--- src/rtl/dmem_arb_pkg.sv ---
// dmem_arb_pkg: shared state type and default widths for the data-memory arbiter
package dmem_arb_pkg;
    typedef enum logic [1:0] {IDLE, ACCESS, WAIT, RESP} arb_state_t;
    localparam int DEF_ADDR_W = 16;
    localparam int DEF_DATA_W = 16;
endpackage

--- src/rtl/rr_picker.sv ---
// rr_picker: combinational round-robin choice of the first requester after last
module rr_picker #(
    parameter int NCORES = 2,
    localparam int IW = $clog2(NCORES)
) (
    input  logic [NCORES-1:0] req,
    input  logic [IW-1:0]     last,
    output logic [IW-1:0]     grant,
    output logic              valid
);
    logic [IW-1:0] idx;

    // Scanning from the farthest offset down lets the nearest requester win.
    always_comb begin
        grant = '0;
        idx = '0;
        for (int k = NCORES; k >= 1; k--) begin
            idx = IW'((int'(last) + k) % NCORES);
            if (req[idx]) grant = idx;
        end
    end

    assign valid = |req;
endmodule

--- src/rtl/dmem_arbiter.sv ---
// dmem_arbiter: grants the single ram_data port to one core per transaction,
// round-robin, sequencing the memory strobes and returning read data.
module dmem_arbiter import dmem_arb_pkg::*; #(
    parameter int NCORES = 2,
    parameter int ADDR_W = DEF_ADDR_W,
    parameter int DATA_W = DEF_DATA_W,
    parameter int RD_LAT = 1,
    localparam int IW = $clog2(NCORES)
) (
    input  logic                     clk,
    input  logic                     rstn,
    input  logic [NCORES-1:0]        core_rd,
    input  logic [NCORES-1:0]        core_wr,
    input  logic [NCORES*ADDR_W-1:0] core_addr,
    input  logic [NCORES*DATA_W-1:0] core_wdata,
    output logic [NCORES-1:0]        core_ack,
    output logic [DATA_W-1:0]        core_rdata,
    output logic [ADDR_W-1:0]        mem_addr,
    output logic [DATA_W-1:0]        mem_wdata,
    input  logic [DATA_W-1:0]        mem_rdata,
    output logic                     mem_rd,
    output logic                     mem_wr
);
    arb_state_t    state;
    logic [IW-1:0] g;
    logic [IW-1:0] last;
    logic [IW-1:0] pick;
    logic          pick_ok;
    logic          op_wr;
    logic [1:0]    cnt;

    rr_picker #(.NCORES(NCORES)) u_pick (
        .req(core_rd | core_wr),
        .last(last),
        .grant(pick),
        .valid(pick_ok)
    );

    // mem_addr/mem_wdata double as the latched request; strobes are loaded on
    // the grant edge so they are high exactly during ACCESS.
    always_ff @(posedge clk or negedge rstn) begin
        if (!rstn) begin
            state <= IDLE;
            g <= '0;
            last <= IW'(NCORES - 1);
            op_wr <= 1'b0;
            cnt <= '0;
            core_ack <= '0;
            core_rdata <= '0;
            mem_addr <= '0;
            mem_wdata <= '0;
            mem_rd <= 1'b0;
            mem_wr <= 1'b0;
        end else begin
            core_ack <= '0;
            mem_rd <= 1'b0;
            mem_wr <= 1'b0;
            case (state)
                IDLE: if (pick_ok) begin
                    g <= pick;
                    op_wr <= core_wr[pick];
                    mem_addr <= core_addr[pick*ADDR_W +: ADDR_W];
                    mem_wdata <= core_wdata[pick*DATA_W +: DATA_W];
                    mem_wr <= core_wr[pick];
                    mem_rd <= !core_wr[pick];
                    state <= ACCESS;
                end
                ACCESS: begin
                    cnt <= '0;
                    if (op_wr) core_ack[g] <= 1'b1;
                    state <= op_wr ? RESP : WAIT;
                end
                WAIT: if (cnt == 2'(RD_LAT - 1)) begin
                    core_rdata <= mem_rdata;
                    core_ack[g] <= 1'b1;
                    state <= RESP;
                end else begin
                    cnt <= cnt + 2'd1;
                end
                RESP: begin
                    last <= g;
                    state <= IDLE;
                end
                default: state <= IDLE;
            endcase
        end
    end
endmodule

--- config.mk ---
export PLATFORM = ihp-sg13g2
export DESIGN_NAME = dmem_arbiter
export DESIGN_NICKNAME = d
export VERILOG_FILES = /design/src/rtl/dmem_arb_pkg.sv /design/src/rtl/rr_picker.sv /design/src/rtl/dmem_arbiter.sv
export SDC_FILE = /design/constraint.sdc
export NUM_CORES = 1
export LEC_CHECK = 0
export ABC_AREA = 1
export BUFFER_PORTS_ARGS = -buffer_cell sg13g2_buf_2
export CAP_MARGIN = 20
export CORE_UTILIZATION = 50
export CTS_BUF_LIST = sg13g2_buf_4
export CTS_CLUSTER_SIZE = 4
export DETAILED_ROUTE_END_ITERATION = 8
export GPL_TIMING_DRIVEN = 0
export PLACE_DENSITY = 0.92
export SLEW_MARGIN = 40
export SYNTH_ARGS = -nofsm -noshare
export SYNTH_HDL_FRONTEND = slang
export SYNTH_HIERARCHICAL = 1
export SYNTH_SLANG_ARGS = --single-unit
--- constraint.sdc ---
create_clock -name clk -period 1 [get_ports clk]
set_input_delay 0 -clock clk [delete_from_list [all_inputs] [get_ports clk]]
set_output_delay 0 -clock clk [all_outputs]
set_load 0.02 [all_outputs]
---- After elaboration in Yosys (flattened, before gate mapping) ----
Cells that the tools add are included.
storage, ports and cells
  bits in registers ....................... 59
  bits of input ports ..................... 86
  output and inout port bits .............. 52
  word-level logic and storage cells ...... 61
operators by class
  add/sub/neg operators ................... 3
  $lt $le $gt $ge ......................... 5
  equal/unequal tests ..................... 6
  shifts and indexed selects .............. 2
  muxes and demuxes ....................... 23
  bitwise logic cells ..................... 1
  reductions and logical operators ........ 10
operators by type and width
  cell                 number
  $shiftx 32x6->16     2
  $mux 1               14
  $mux 2               5
  $lt 1x2->1 const B   4
  $pmux 2 s2           2
  $pmux 2 s4           1
  $reduce_and 2->1     4
  $ne 2x2->1 const B   3
  $eq 2x2->1 const B   2
  $logic_not 2->1      2
  $add 1x1->1 const B  2
  $add 2x1->2 const B  1
  $eq 2x1->1 const B   1
  $or 2x2->2           1
  $reduce_bool 2->1    1
  $reduce_or 2->1      1
  $demux 1 s1          1
  $ge 1x1->1 const B   1
  $logic_and 1x1->1    1
  $logic_not 1->1      1

---- Logic depth before layout (Yosys ltp) ----
Gate-level depths: netlist of run 1.
  depth in word-level cells ............... 10
  gate-level depth with buffers ........... 10
  depth with buffers taken out ............ 8

---- Hierarchy ----
The synthesis of run 1 kept the hierarchy.
by module, submodules not included
  module        instances  cells an instance  area an instance (µm²)  seq. area each (µm²)
  dmem_arbiter  1          367                5252.7                  2890.3
  rr_picker     1          3                  34.5                    0.0

---- Least setup slack after synthesis of run 1 ----
OpenSTA, ideal clock, no wires.
  kind .................................... flip-flop to flip-flop
  start point ............................. register state[1]
  end point ............................... register core_rdata[10]
  library setup time ...................... 0.120 ns
  arrival time ............................ 0.758 ns
  required time ........................... 0.880 ns
  setup slack ............................. 0.123 ns
  cell stages (with the launch flop) ...... 7
  buffers on the path ..................... 1
  cells stage by stage .................... dfrbpq_1 -> inv_1 -> nor2_2 -> nand2_2 -> buf_4 -> nand2_1 -> nand2_1
on the way
  word-level cells in the longest chain between the ends .. 2
RTL lines
  element                     RTL line            source
  from (decl)                 dmem_arbiter.sv:24  arb_state_t state;
  from (signal assigned)      dmem_arbiter.sv:71  state <= op_wr ? RESP : WAIT;
  $eq 2x2->1                  dmem_arbiter.sv:58  case (state)
  $reduce_and 2->1 (no line)  --
  to (signal assigned)        dmem_arbiter.sv:74  core_rdata <= mem_rdata;
  to (decl)                   dmem_arbiter.sv:17  output logic [DATA_W-1:0] core_rdata,
Every way passes these cells.
A chain may end at the register's enable or synchronous reset.

---- Worst setup path in the final report of run 1 ----
  start point ............................. register cnt[1]
  end point ............................... register core_rdata[5]
on the way
  word-level cells in the longest chain between the ends .. 2
RTL lines
  element                     RTL line            source
  from (decl)                 dmem_arbiter.sv:30  logic [1:0] cnt;
  from (signal assigned)      dmem_arbiter.sv:78  cnt <= cnt + 2'd1;
  $logic_not 2->1             dmem_arbiter.sv:73  WAIT: if (cnt == 2'(RD_LAT - 1)) begin
  $reduce_and 2->1 (no line)  --
Every way passes these cells.

==> key figures, run 1 <==
Die
  • Die Footprint: between 0.015 and 0.02 sq mm
  • Initial Util: 52.6%
  • Die extent in x: about 140 um
  • Top Ports: between 100 and 150
  • Core Area: 0.0100 sq mm
  • Row count: 26
  • Die height: 138 um
  • Tap Count: 0

Worst setup path
  • Startpoint types: flip-flop
  • Reg2Reg Capture Point: core_rdata[5]$_DFFE_PN0P_
  • Req. time, crit path: 1180 ps
  • Critical path data arrival time: 1220 ps
  • FF-to-FF setup slack: -40 ps
  • Crit. End Element: flip-flop
  • Reg2Reg Depth: 8
  • Worst Setup SP: cnt[1]$_DFFE_PN0P_
  • Worst Path Max Fanout: 8
  • Setup CP Type: reg -> reg
  • Reg2Reg Launch Point: cnt[1]$_DFFE_PN0P_

STA
  • WHS: 47.2 ps
  • Final hold vios: 0
  • Worst Max-Slew Pin Slew: 281 ps
  • Final setup vio count: 10
  • Final Cycle Share: 104%
  • Fin crit period: 1040 ps
  • Worst Setup Slack, final: -40.9 ps
  • Max-fanout violation count: 1
  • Slew Limit Fails: 0
  • Slew Limit Headroom: 88.8%
  • Achievable Freq: between 900 and 1000 MHz
  • Skew final: 12.4 ps

Routing
  • Initial DRC count: 545
  • DR WL/cell: around 31 um
  • Metal2 WL: 11000 um
  • WL final: just over 20000 um
  • DR vias/cell: 6.03
  • Antenna Nets Post-Route: 0
  • Vias: 4007
  • Metal4 wire length: 2600 um
  • First-pass detailed-route iteration total: 5
  • Remaining DRCs: 0
  • Metal3 WL post-DR: a little under 7000 um

Power and ir drop
  • Max IR drop VDD: 0.0122 V
  • LEAKAGE: 171 nW
  • Pwr per Cell Area: 1260 mW/mm^2
  • Clk pwr share: 11.2%
  • Sequential power share: ~46%
  • Sw Share: 33.0%
  • NetSw: 3.71 mW
  • Comb power frac: 43.1%
  • Total internal power: 7.54 mW

Final layout
  • Commonest non-fill, non-tap cell in the layout: nand2_1
  • Commonest cells after routing, fill and taps aside: nand2_1, buf_2, dlygate4sd3_1, dfrbpq_1, buf_1
  • Nets@finish: 747
  • Share of cells above drive strength 1: about 32%
  • Post-layout util: 88.8%
  • Diode count: 0
  • Fillers: 301
  • Layout area overhead: 68.8%

Outcome
  • Run status: finished, violations left
  • Violated checks: max-fanout violations, negative setup slack

Clock tree
  • TritonCTS buffer count: 17
  • H-tree levels: 4
  • Worst-skew pair later-pin latency: 290 ps
  • Root buffer cell: buf_4
  • CTS tree: built
  • Clk buf depth: 2
  • # clock sinks: 59
  • Clock transition at path regs: 50 ps

GRT
  • Largest net degree at the start of global routing: 17
  • Initial antenna violation count: 0
  • GR Overflow Total: 0
  • Tot GR Track Use: 12.6%
  • Vias in the first global route: 3494
  • First-pass GRT wire length: 26100 um

Synth
  • YS warnings: 4
  • Cells after Synth: 370
  • Largest area contributor in the netlist: dfrbpq_1
  • Yosys cell types: 21
  • Register area share after synthesis: between 50% and 60%
  • Syn avg cell area: 14.3 sq um
  • Synthesized cell area: around 0.0053 sq mm
  • Syn_nets: 456
  • Share of the synthesized area in the top cell type: approximately 55%
  • Yosys reg bits: 59
  • Synth top area cells: dfrbpq_1, nand2_1, nand3_1

Placement
  • Port Buffers: 137
  • GPL Wtd Cong: approximately 0.55
  • Detailed placer's ending HPWL: 10400 um

Flow run
  • Max-cap viol count: 0

Min path
  • Worst Hold Class: in -> async
-- metal layers --
layer	track usage (%)	share of wire, %	vias to the layer above
Metal5	0	0.19	-
Metal4	1.17	13	9
Metal3	15.2	34	336
Metal2	37.0	54	1892
Metal1	-	-	1770
-- state kept, by name, summed over array words and instances, names as in the netlist --
signal      count
state           2
mem_wr          1
mem_wdata      16
core_rdata     16
mem_rd          1
core_ack        2
mem_addr       16
op_wr           1
last            1
cnt             2
g               1
-- metrics by stage --
| step | setup WS, ps | setup TNS, ps | power, mW | cells | instance area (sq um) |
|---|---|---|---|---|---|
| global placement | -52.5 | -1140 | 8.30 | 507 | 6530 |
| global route | -110 | -1140 | 11.8 | 664 | 8920 |
| CTS | 3.79 | 0 | 10.2 | 644 | 8500 |
| detailed placement | -325 | -7990 | 8.57 | 535 | 6730 |
| finish | -40.9 | -169 | 11.2 | 664 | 8920 |
| floorplan | 123 | 0 | 7.07 | 370 | 5290 |
-- power by group through the flow --
stage          logic [mW]  clock network (mW)  registers [mW]
2_1_floorplan        1.51                   0            5.55
3_3_place_gp         3.26                   0            5.04
3_5_place_dp         3.50                   0            5.07
4_1_cts              3.95                1.22            5.04
5_1_grt              5.21                1.36            5.20
6_report             4.85                1.26            5.14
-- cell families after synthesis --
group	Yosys count	synth area share (%)
buffers and inverters	29	5.08
AND/OR/NAND/NOR	277	39.2
flip-flops	59	54.7
AO/OA/AOI/OAI	4	0.789
XOR/XNOR	1	0.275
-- synthesized netlist by cell type --
master    number
inv_4          1
nand2_1      245
nor2_2         2
a21oi_2        1
buf_4          2
nand2b_1       1
inv_1         10
or2_1          2
o21ai_1        1
buf_2          5
buf_1          8
nand3_1       18
a21oi_1        2
dfrbpq_1      59
nor3_2         1
xnor2_1        1
nor2_1         5
nor3_1         1
nand2_2        1
nor2b_1        1
buf_8          3
-- cell type report --
cell class | count | area (sq um) | share of cell area, %
plain buffers | 18 | 265 | 2.97
clock buffers | 17 | 247 | 2.77
clock inverters | 5 | 27.2 | 0.305
inverters | 11 | 76.2 | 0.854
multi-input cells | 282 | 2170 | 24.3
flip-flops and latches | 59 | 2900 | 32.5
repair buffers | 272 | 3240 | 36.3
-- how the worst max path moves through the flow --
stage / to / cells after the start / slack, ps
2_1_floorplan: core_rdata[10]$_DFFE_PN0P_ / 6 / 120
3_3_place_gp: mem_wdata[11]$_DFFE_PN0P_ / 9 / -50
3_5_place_dp: core_rdata[14]$_DFFE_PN0P_ / 9 / -330
4_1_cts: core_rdata[14]$_DFFE_PN0P_ / 9 / 4
5_1_grt: core_rdata[5]$_DFFE_PN0P_ / 8 / -110
6_report: core_rdata[5]$_DFFE_PN0P_ / 8 / -40
-- critical path, cell delays in order (launching register included) --
cell and delay (ps):
dfrbpq_1 240, nor2_2 110, buf_8 110, nand2_2 80, buf_8 100, buf_1 80, buf_1 80, nand2_1 50
nand2_1 60
-- what timing repair did --
| item | 4_1_cts | 5_1_grt |
|---|---|---|
| hold buffers | 82 | 0 |
| gates resized for setup | 32 | 49 |
| setup endpoints to repair | 46 | 39 |
| pin swaps | 2 | 3 |
| hold endpoints to repair | 49 | 0 |
| setup buffers | 5 | 20 |
(Power assumes the default switching activity.)
==> run 2: changes to the inputs <==
Settings changed: BUFFER_PORTS_ARGS -buffer_cell sg13g2_buf_2 to default, DONT_BUFFER_PORTS from default to 1, PLACE_DENSITY 0.92 to 0.77.
==> run 2 against run 1 <==
Against the previous run:
- the run ends with negative hold slack, max-fanout violations unresolved
- cell count fell by 23%
- register-to-register slack improved by 70 ps
- non-clock buffer count fell by 153
- sequential share of layout area rose by 6.4 points
- combinational power fell by 40%
- design area fell by 17%
- clock skew fell by 6.2 ps
- routed wire length fell by 29%
- worst hold slack got worse by 230 ps
- first-iteration DRC count fell by 62%
- die area did not move
- setup slack improved by 67 ps
==> key figures, run 2 (synthesis results as in run 1) <==
STA
  • Slew Limit Headroom: 93.8%
  • Max-fanout violation count: 1
  • Final hold vios: 59
  • Skew final: 6.21 ps
  • Achievable Freq: 1030 MHz
  • Worst Max-Slew Pin Slew: 155 ps
  • Fin crit period: 974 ps
  • Final setup vio count: 0
  • Slew Limit Fails: 0
  • Final Cycle Share: 97.4%
  • WHS: -182 ps

Clock tree
  • TritonCTS buffer count: 17
  • Worst-skew pair later-pin latency: 280 ps
  • # clock sinks: 59
  • Hold buffers post-CTS: 82
  • H-tree levels: 4
  • Clock transition at path regs: 40 ps
  • Root buffer cell: buf_4
  • Clk buf depth: 2
  • CTS tree: built

Routing
  • DR WL/cell: 28.6 um
  • Initial DRC count: between 200 and 250
  • Remaining DRCs: 0
  • First-pass detailed-route iteration total: 5
  • DR vias/cell: ~6
  • Antenna Nets Post-Route: 0
  • Vias: 3035
  • WL final: about 15000 um

GRT
  • Tot GR Track Use: around 10%
  • Vias in the first global route: 2832
  • Largest net degree at the start of global routing: 60
  • First-pass GRT wire length: 21100 um
  • GR Overflow Total: 0
  • Initial antenna violation count: 0

Worst setup path
  • Setup CP Type: reg -> reg
  • FF-to-FF setup slack: 30 ps
  • Crit. End Element: flip-flop
  • CP peak stage delay: 200 ps
  • Startpoint types: flip-flop
  • CP max-delay cell: dfrbpq_1
  • Critical path data arrival time: 1140 ps
  • Crit-path leading delay family: buffers and inverters
  • Cell mode on critical path: nand2_1
  • Req. time, crit path: 1170 ps
  • Crit-path cells: inv_1 > a21oi_2 > buf_8 > inv_4 > buf_2 > buf_8 > nand2_1 > nand2_1 > nand2_1 > nand2_1
  • Worst Path Max Fanout: 8
  • Crit path buf inv count: 5

Power and ir drop
  • Pwr per Cell Area: between 1000 and 1500 mW/mm^2
  • Max IR drop VDD: 0.0137 V
  • LEAKAGE: between 200 and 250 nW

Die
  • Initial Util: 52.6%
  • Row count: 26
  • Core Area: 0.0100 sq mm
  • Die Footprint: 0.0190 sq mm
  • Top Ports: about 140
  • Die height: 138 um
  • Die extent in x: roughly 140 um
  • Tap Count: 0

Placement
  • GPL Wtd Cong: 0.552
  • Detailed placer's ending HPWL: 8800 um
  • Port Buffers: 0
  • Inst Count DP: a little under 400

Final layout
  • Diode count: 0
  • Layout area overhead: 40.7%
  • Biggest regs: core_rdata x16, mem_addr x16, mem_wdata x16
  • Register Area: roughly 0.0029 sq mm
  • Commonest non-fill, non-tap cell in the layout: nand2_1
  • Final std cells w/o fill: 511
  • Fillers: about 450
  • Share of cells above drive strength 1: 12.9%
  • Commonest cells after routing, fill and taps aside: nand2_1, dlygate4sd3_1, dfrbpq_1, buf_4
  • Post-layout util: about three quarters
  • Nets@finish: 594
  • Area of the multi-input gates: 0.00213 sq mm

Outcome
  • Run status: finished, violations left
  • Violated checks: negative hold slack, max-fanout violations

Flow run
  • Max-cap viol count: 0

Min path
  • Worst Hold Class: in -> async
==> run 2: cell count changes in the layout (fill, tap and decap cells not counted), sizes merged <==
cell  change
buf     -153
==> run 2: worst paths after layout <==
| check | startpoint | to | depth (start not counted) |
|---|---|---|---|
| min | rstn | mem_wdata[4]$_DFFE_PN0P_ | 0 |
| max reg2reg | last$_DFFE_PN1P_ | mem_addr[2]$_DFFE_PN0P_ | 10 |
| max in group asynchronous | rstn | mem_addr[9]$_DFFE_PN0P_ | 0 |
| min in group clk | core_rd[1] | state[0]$_DFFE_PN0P_ | 5 |
| max | last$_DFFE_PN1P_ | mem_addr[2]$_DFFE_PN0P_ | 10 |
| min reg2reg | g$_DFFE_PN0P_ | core_ack[0]$_DFF_PN0_ | 1 |
==> run 2: through the flow <==
step                      worst slack [ps]  hold WS (ps)  area [sq um]  setup TNS, ps  power (mW)
after floorplan                        123          97.0          5290              0        7.07
after global placement               -64.6           112          5290           -958        7.60
after detailed placement              -337           114          5420          -6600        7.82
after CTS                             1.40          -171          7170              0        9.44
after global routing                 -26.9          -202          7440          -90.0        10.4
final                                 25.7          -182          7440              0        9.88
==> run 2: where the power goes <==
group	total [mW]	switching [mW]	internal, mW
sequential	5.75	1.04	4.72
combinational	2.91	1.44	1.47
clock	1.22	0.586	0.631
total	9.88	3.06	6.82
==> run 2: area by class of cell <==
cell class / instances / share of cell area [%]
Sequential cell: 59 / 38.9
Clock buffer: 17 / 3.32
Buffer: 18 / 3.27
Multi-Input combinational cell: 282 / 28.7
Timing Repair Buffer: 119 / 24.5
Inverter: 11 / 0.975
Clock inverter: 5 / 0.366
==> run 2: per-layer routing <==
layer	share of wire [%]	vias to the layer above	GRT usage, %	routed length, um
Metal5	0.021	-	0	3
Metal2	57	1408	29.9	8360
Metal1	-	1454	-	-
Metal4	8.5	2	1.17	1240
Metal3	34	171	12.6	5010
==> run 2: timing repair <==
item | CTS | global route
gates resized for setup | 28 | 31
cloned | 0 | 0
setup buffers | 5 | 14
hold endpoints to repair | 110 | 59
pin swaps | 2 | 4
endpoints found under the setup margin | 45 | 38
==> run 3: changes to the inputs <==
Settings changed: PLACE_DENSITY 0.77 to default, PLACE_DENSITY_LB_ADDON from default to 0.12.
==> run 3 against run 2 <==
Against the previous run:
- the run still ends with negative hold slack, max-fanout violations unresolved
- die area stayed put
- clock power barely moved
- setup slack gained 14 ps
- critical path depth fell by 1
- first-iteration DRC count down 9.1%
- cell count down 0.20%
- core utilization is essentially flat
- non-clock buffer count is 1 lower
- routed wire length is 8.8% lower
- combinational power is essentially flat
- register-to-register slack about the same
- critical path type unchanged
- largest power group unchanged
- highest routed layer unchanged
==> key figures, run 3 (synthesis results as in run 1) <==
Die
  • Die height: 138 um
  • Die extent in x: 138 um
  • Row count: 26
  • Top Ports: 138
  • Core Area: 0.0100 sq mm
  • Initial Util: 52.6%
  • Tap Count: 0
  • Die Footprint: 0.0190 sq mm

Routing
  • First-pass detailed-route iteration total: 4
  • Remaining DRCs: 0
  • Antenna Nets Post-Route: 0
  • Vias: approximately 2800
  • DR vias/cell: 5.48
  • Initial DRC count: 190
  • DR WL/cell: 26.1 um
  • WL final: approximately 13000 um

Outcome
  • Run status: finished, violations left
  • Violated checks: negative hold slack, max-fanout violations

Clock tree
  • Root buffer cell: buf_4
  • H-tree levels: 4
  • Hold buffers post-CTS: 82
  • CTS tree: built
  • TritonCTS buffer count: 17
  • # clock sinks: 59
  • Worst-skew pair later-pin latency: 280 ps
  • Clk buf depth: 2
  • Clock transition at path regs: around 40 ps

Power and ir drop
  • Max IR drop VDD: 0.0161 V
  • Pwr per Cell Area: 1320 mW/mm^2
  • Total Power: approximately 9.8 mW
  • LEAKAGE: 226 nW

STA
  • Slew Limit Headroom: between 90% and 100%
  • WHS: -177 ps
  • Fin crit period: 961 ps
  • Max-fanout violation count: 1
  • Final Cycle Share: 96.1%
  • Slew Limit Fails: 0
  • Post-route setup TNS: 0 ps
  • Final hold vios: 59
  • Final setup vio count: 0
  • Achievable Freq: 1040 MHz
  • Worst Max-Slew Pin Slew: 146 ps
  • Worst Setup Slack, final: 39.3 ps
  • Skew final: 7.34 ps

Final layout
  • Post-Layout Inst Area: 0.00744 sq mm
  • Post-layout util: 74.1%
  • Layout area overhead: 40.8%
  • Biggest regs: core_rdata x16, mem_addr x16, mem_wdata x16
  • Commonest non-fill, non-tap cell in the layout: nand2_1
  • Diode count: 0
  • Commonest cells after routing, fill and taps aside: nand2_1, dlygate4sd3_1, dfrbpq_1, buf_4, buf_1
  • Fillers: 450
  • Share of cells above drive strength 1: 12.7%
  • Nets@finish: 593

Worst setup path
  • Critical path data arrival time: 1120 ps
  • Setup CP Type: reg -> reg
  • Worst Path Max Fanout: 8
  • Crit. End Element: flip-flop
  • Req. time, crit path: 1160 ps
  • Startpoint types: flip-flop

Placement
  • Detailed placer's ending HPWL: 8760 um
  • Setup WS pre-CTS: -315 ps
  • GPL Wtd Cong: 0.564
  • Port Buffers: 0
  • Cell Area, Placed: 0.00542 sq mm

GRT
  • First-pass GRT wire length: 20200 um
  • Vias in the first global route: 2818
  • Tot GR Track Use: under 10%
  • GR Overflow Total: 0
  • Largest net degree at the start of global routing: 60
  • Initial antenna violation count: 0

Flow run
  • Max-cap viol count: 0

Min path
  • Worst Hold Class: in -> async
-- run 3: final cells by class --
| class | instances | area [sq um] | share of cell area [%] |
|---|---|---|---|
| Sequential cell | 59 | 2900 | 38.9 |
| Multi-Input combinational cell | 282 | 2140 | 28.7 |
| Timing Repair Buffer | 118 | 1810 | 24.3 |
| Buffer | 18 | 252 | 3.39 |
| Clock buffer | 17 | 247 | 3.32 |
| Inverter | 11 | 72.6 | 0.975 |
| Clock inverter | 5 | 27.2 | 0.366 |
-- run 3: report_power, final --
part,total (mW),internal (mW),switching [mW]
Sequential,5.74,4.72,1.02
Combinational,2.88,1.48,1.39
Clock,1.20,0.631,0.567
-- run 3: worst max-delay path, cell delays in order, from the launching register on --
cell,delay (ps)
dfrbpq_1,190
inv_1,40
a21oi_2,80
buf_8,100
buf_2,100
buf_4,120
nand2_1,60
nand2_1,60
nand2_1,60
nand2_1,40
-- run 3: final timing paths --
kind,startpoint,to,slack (ps),depth (start not counted)
max in group asynchronous,rstn,mem_addr[9]$_DFFE_PN0P_,1140,0
min in group clk,core_wr[0],state[0]$_DFFE_PN0P_,40,4
setup / recovery,last$_DFFE_PN1P_,mem_addr[6]$_DFFE_PN0P_,40,9
setup reg to reg,last$_DFFE_PN1P_,mem_addr[6]$_DFFE_PN0P_,40,9
hold / removal,rstn,mem_wdata[10]$_DFFE_PN0P_,-180,0
hold reg to reg,g$_DFFE_PN0P_,core_ack[0]$_DFF_PN0_,310,1
-- run 3: metal layers --
layer   routed length (um)  part of all wire (%)  track usage (%)
Metal2                7710                    58             26.1
Metal3                5360                    40             13.7
Metal4                 252                   1.9                0
Metal5                   6                 0.045                0
-- run 3: what timing repair did --
action / 4_1_cts / 5_1_grt
pin swaps: 2 / 3
endpoints found under the hold margin: 110 / 59
endpoints found under the setup margin: 45 / 38
gates resized for setup: 33 / 29
setup buffers: 6 / 12
-- run 3: metrics by stage --
| step | cells | hold slack, ps |
|---|---|---|
| floorplan | 370 | 97.0 |
| global placement | 370 | 112 |
| detailed placement | 388 | 113 |
| CTS | 498 | -168 |
| global route | 510 | -202 |
| finish | 510 | -177 |
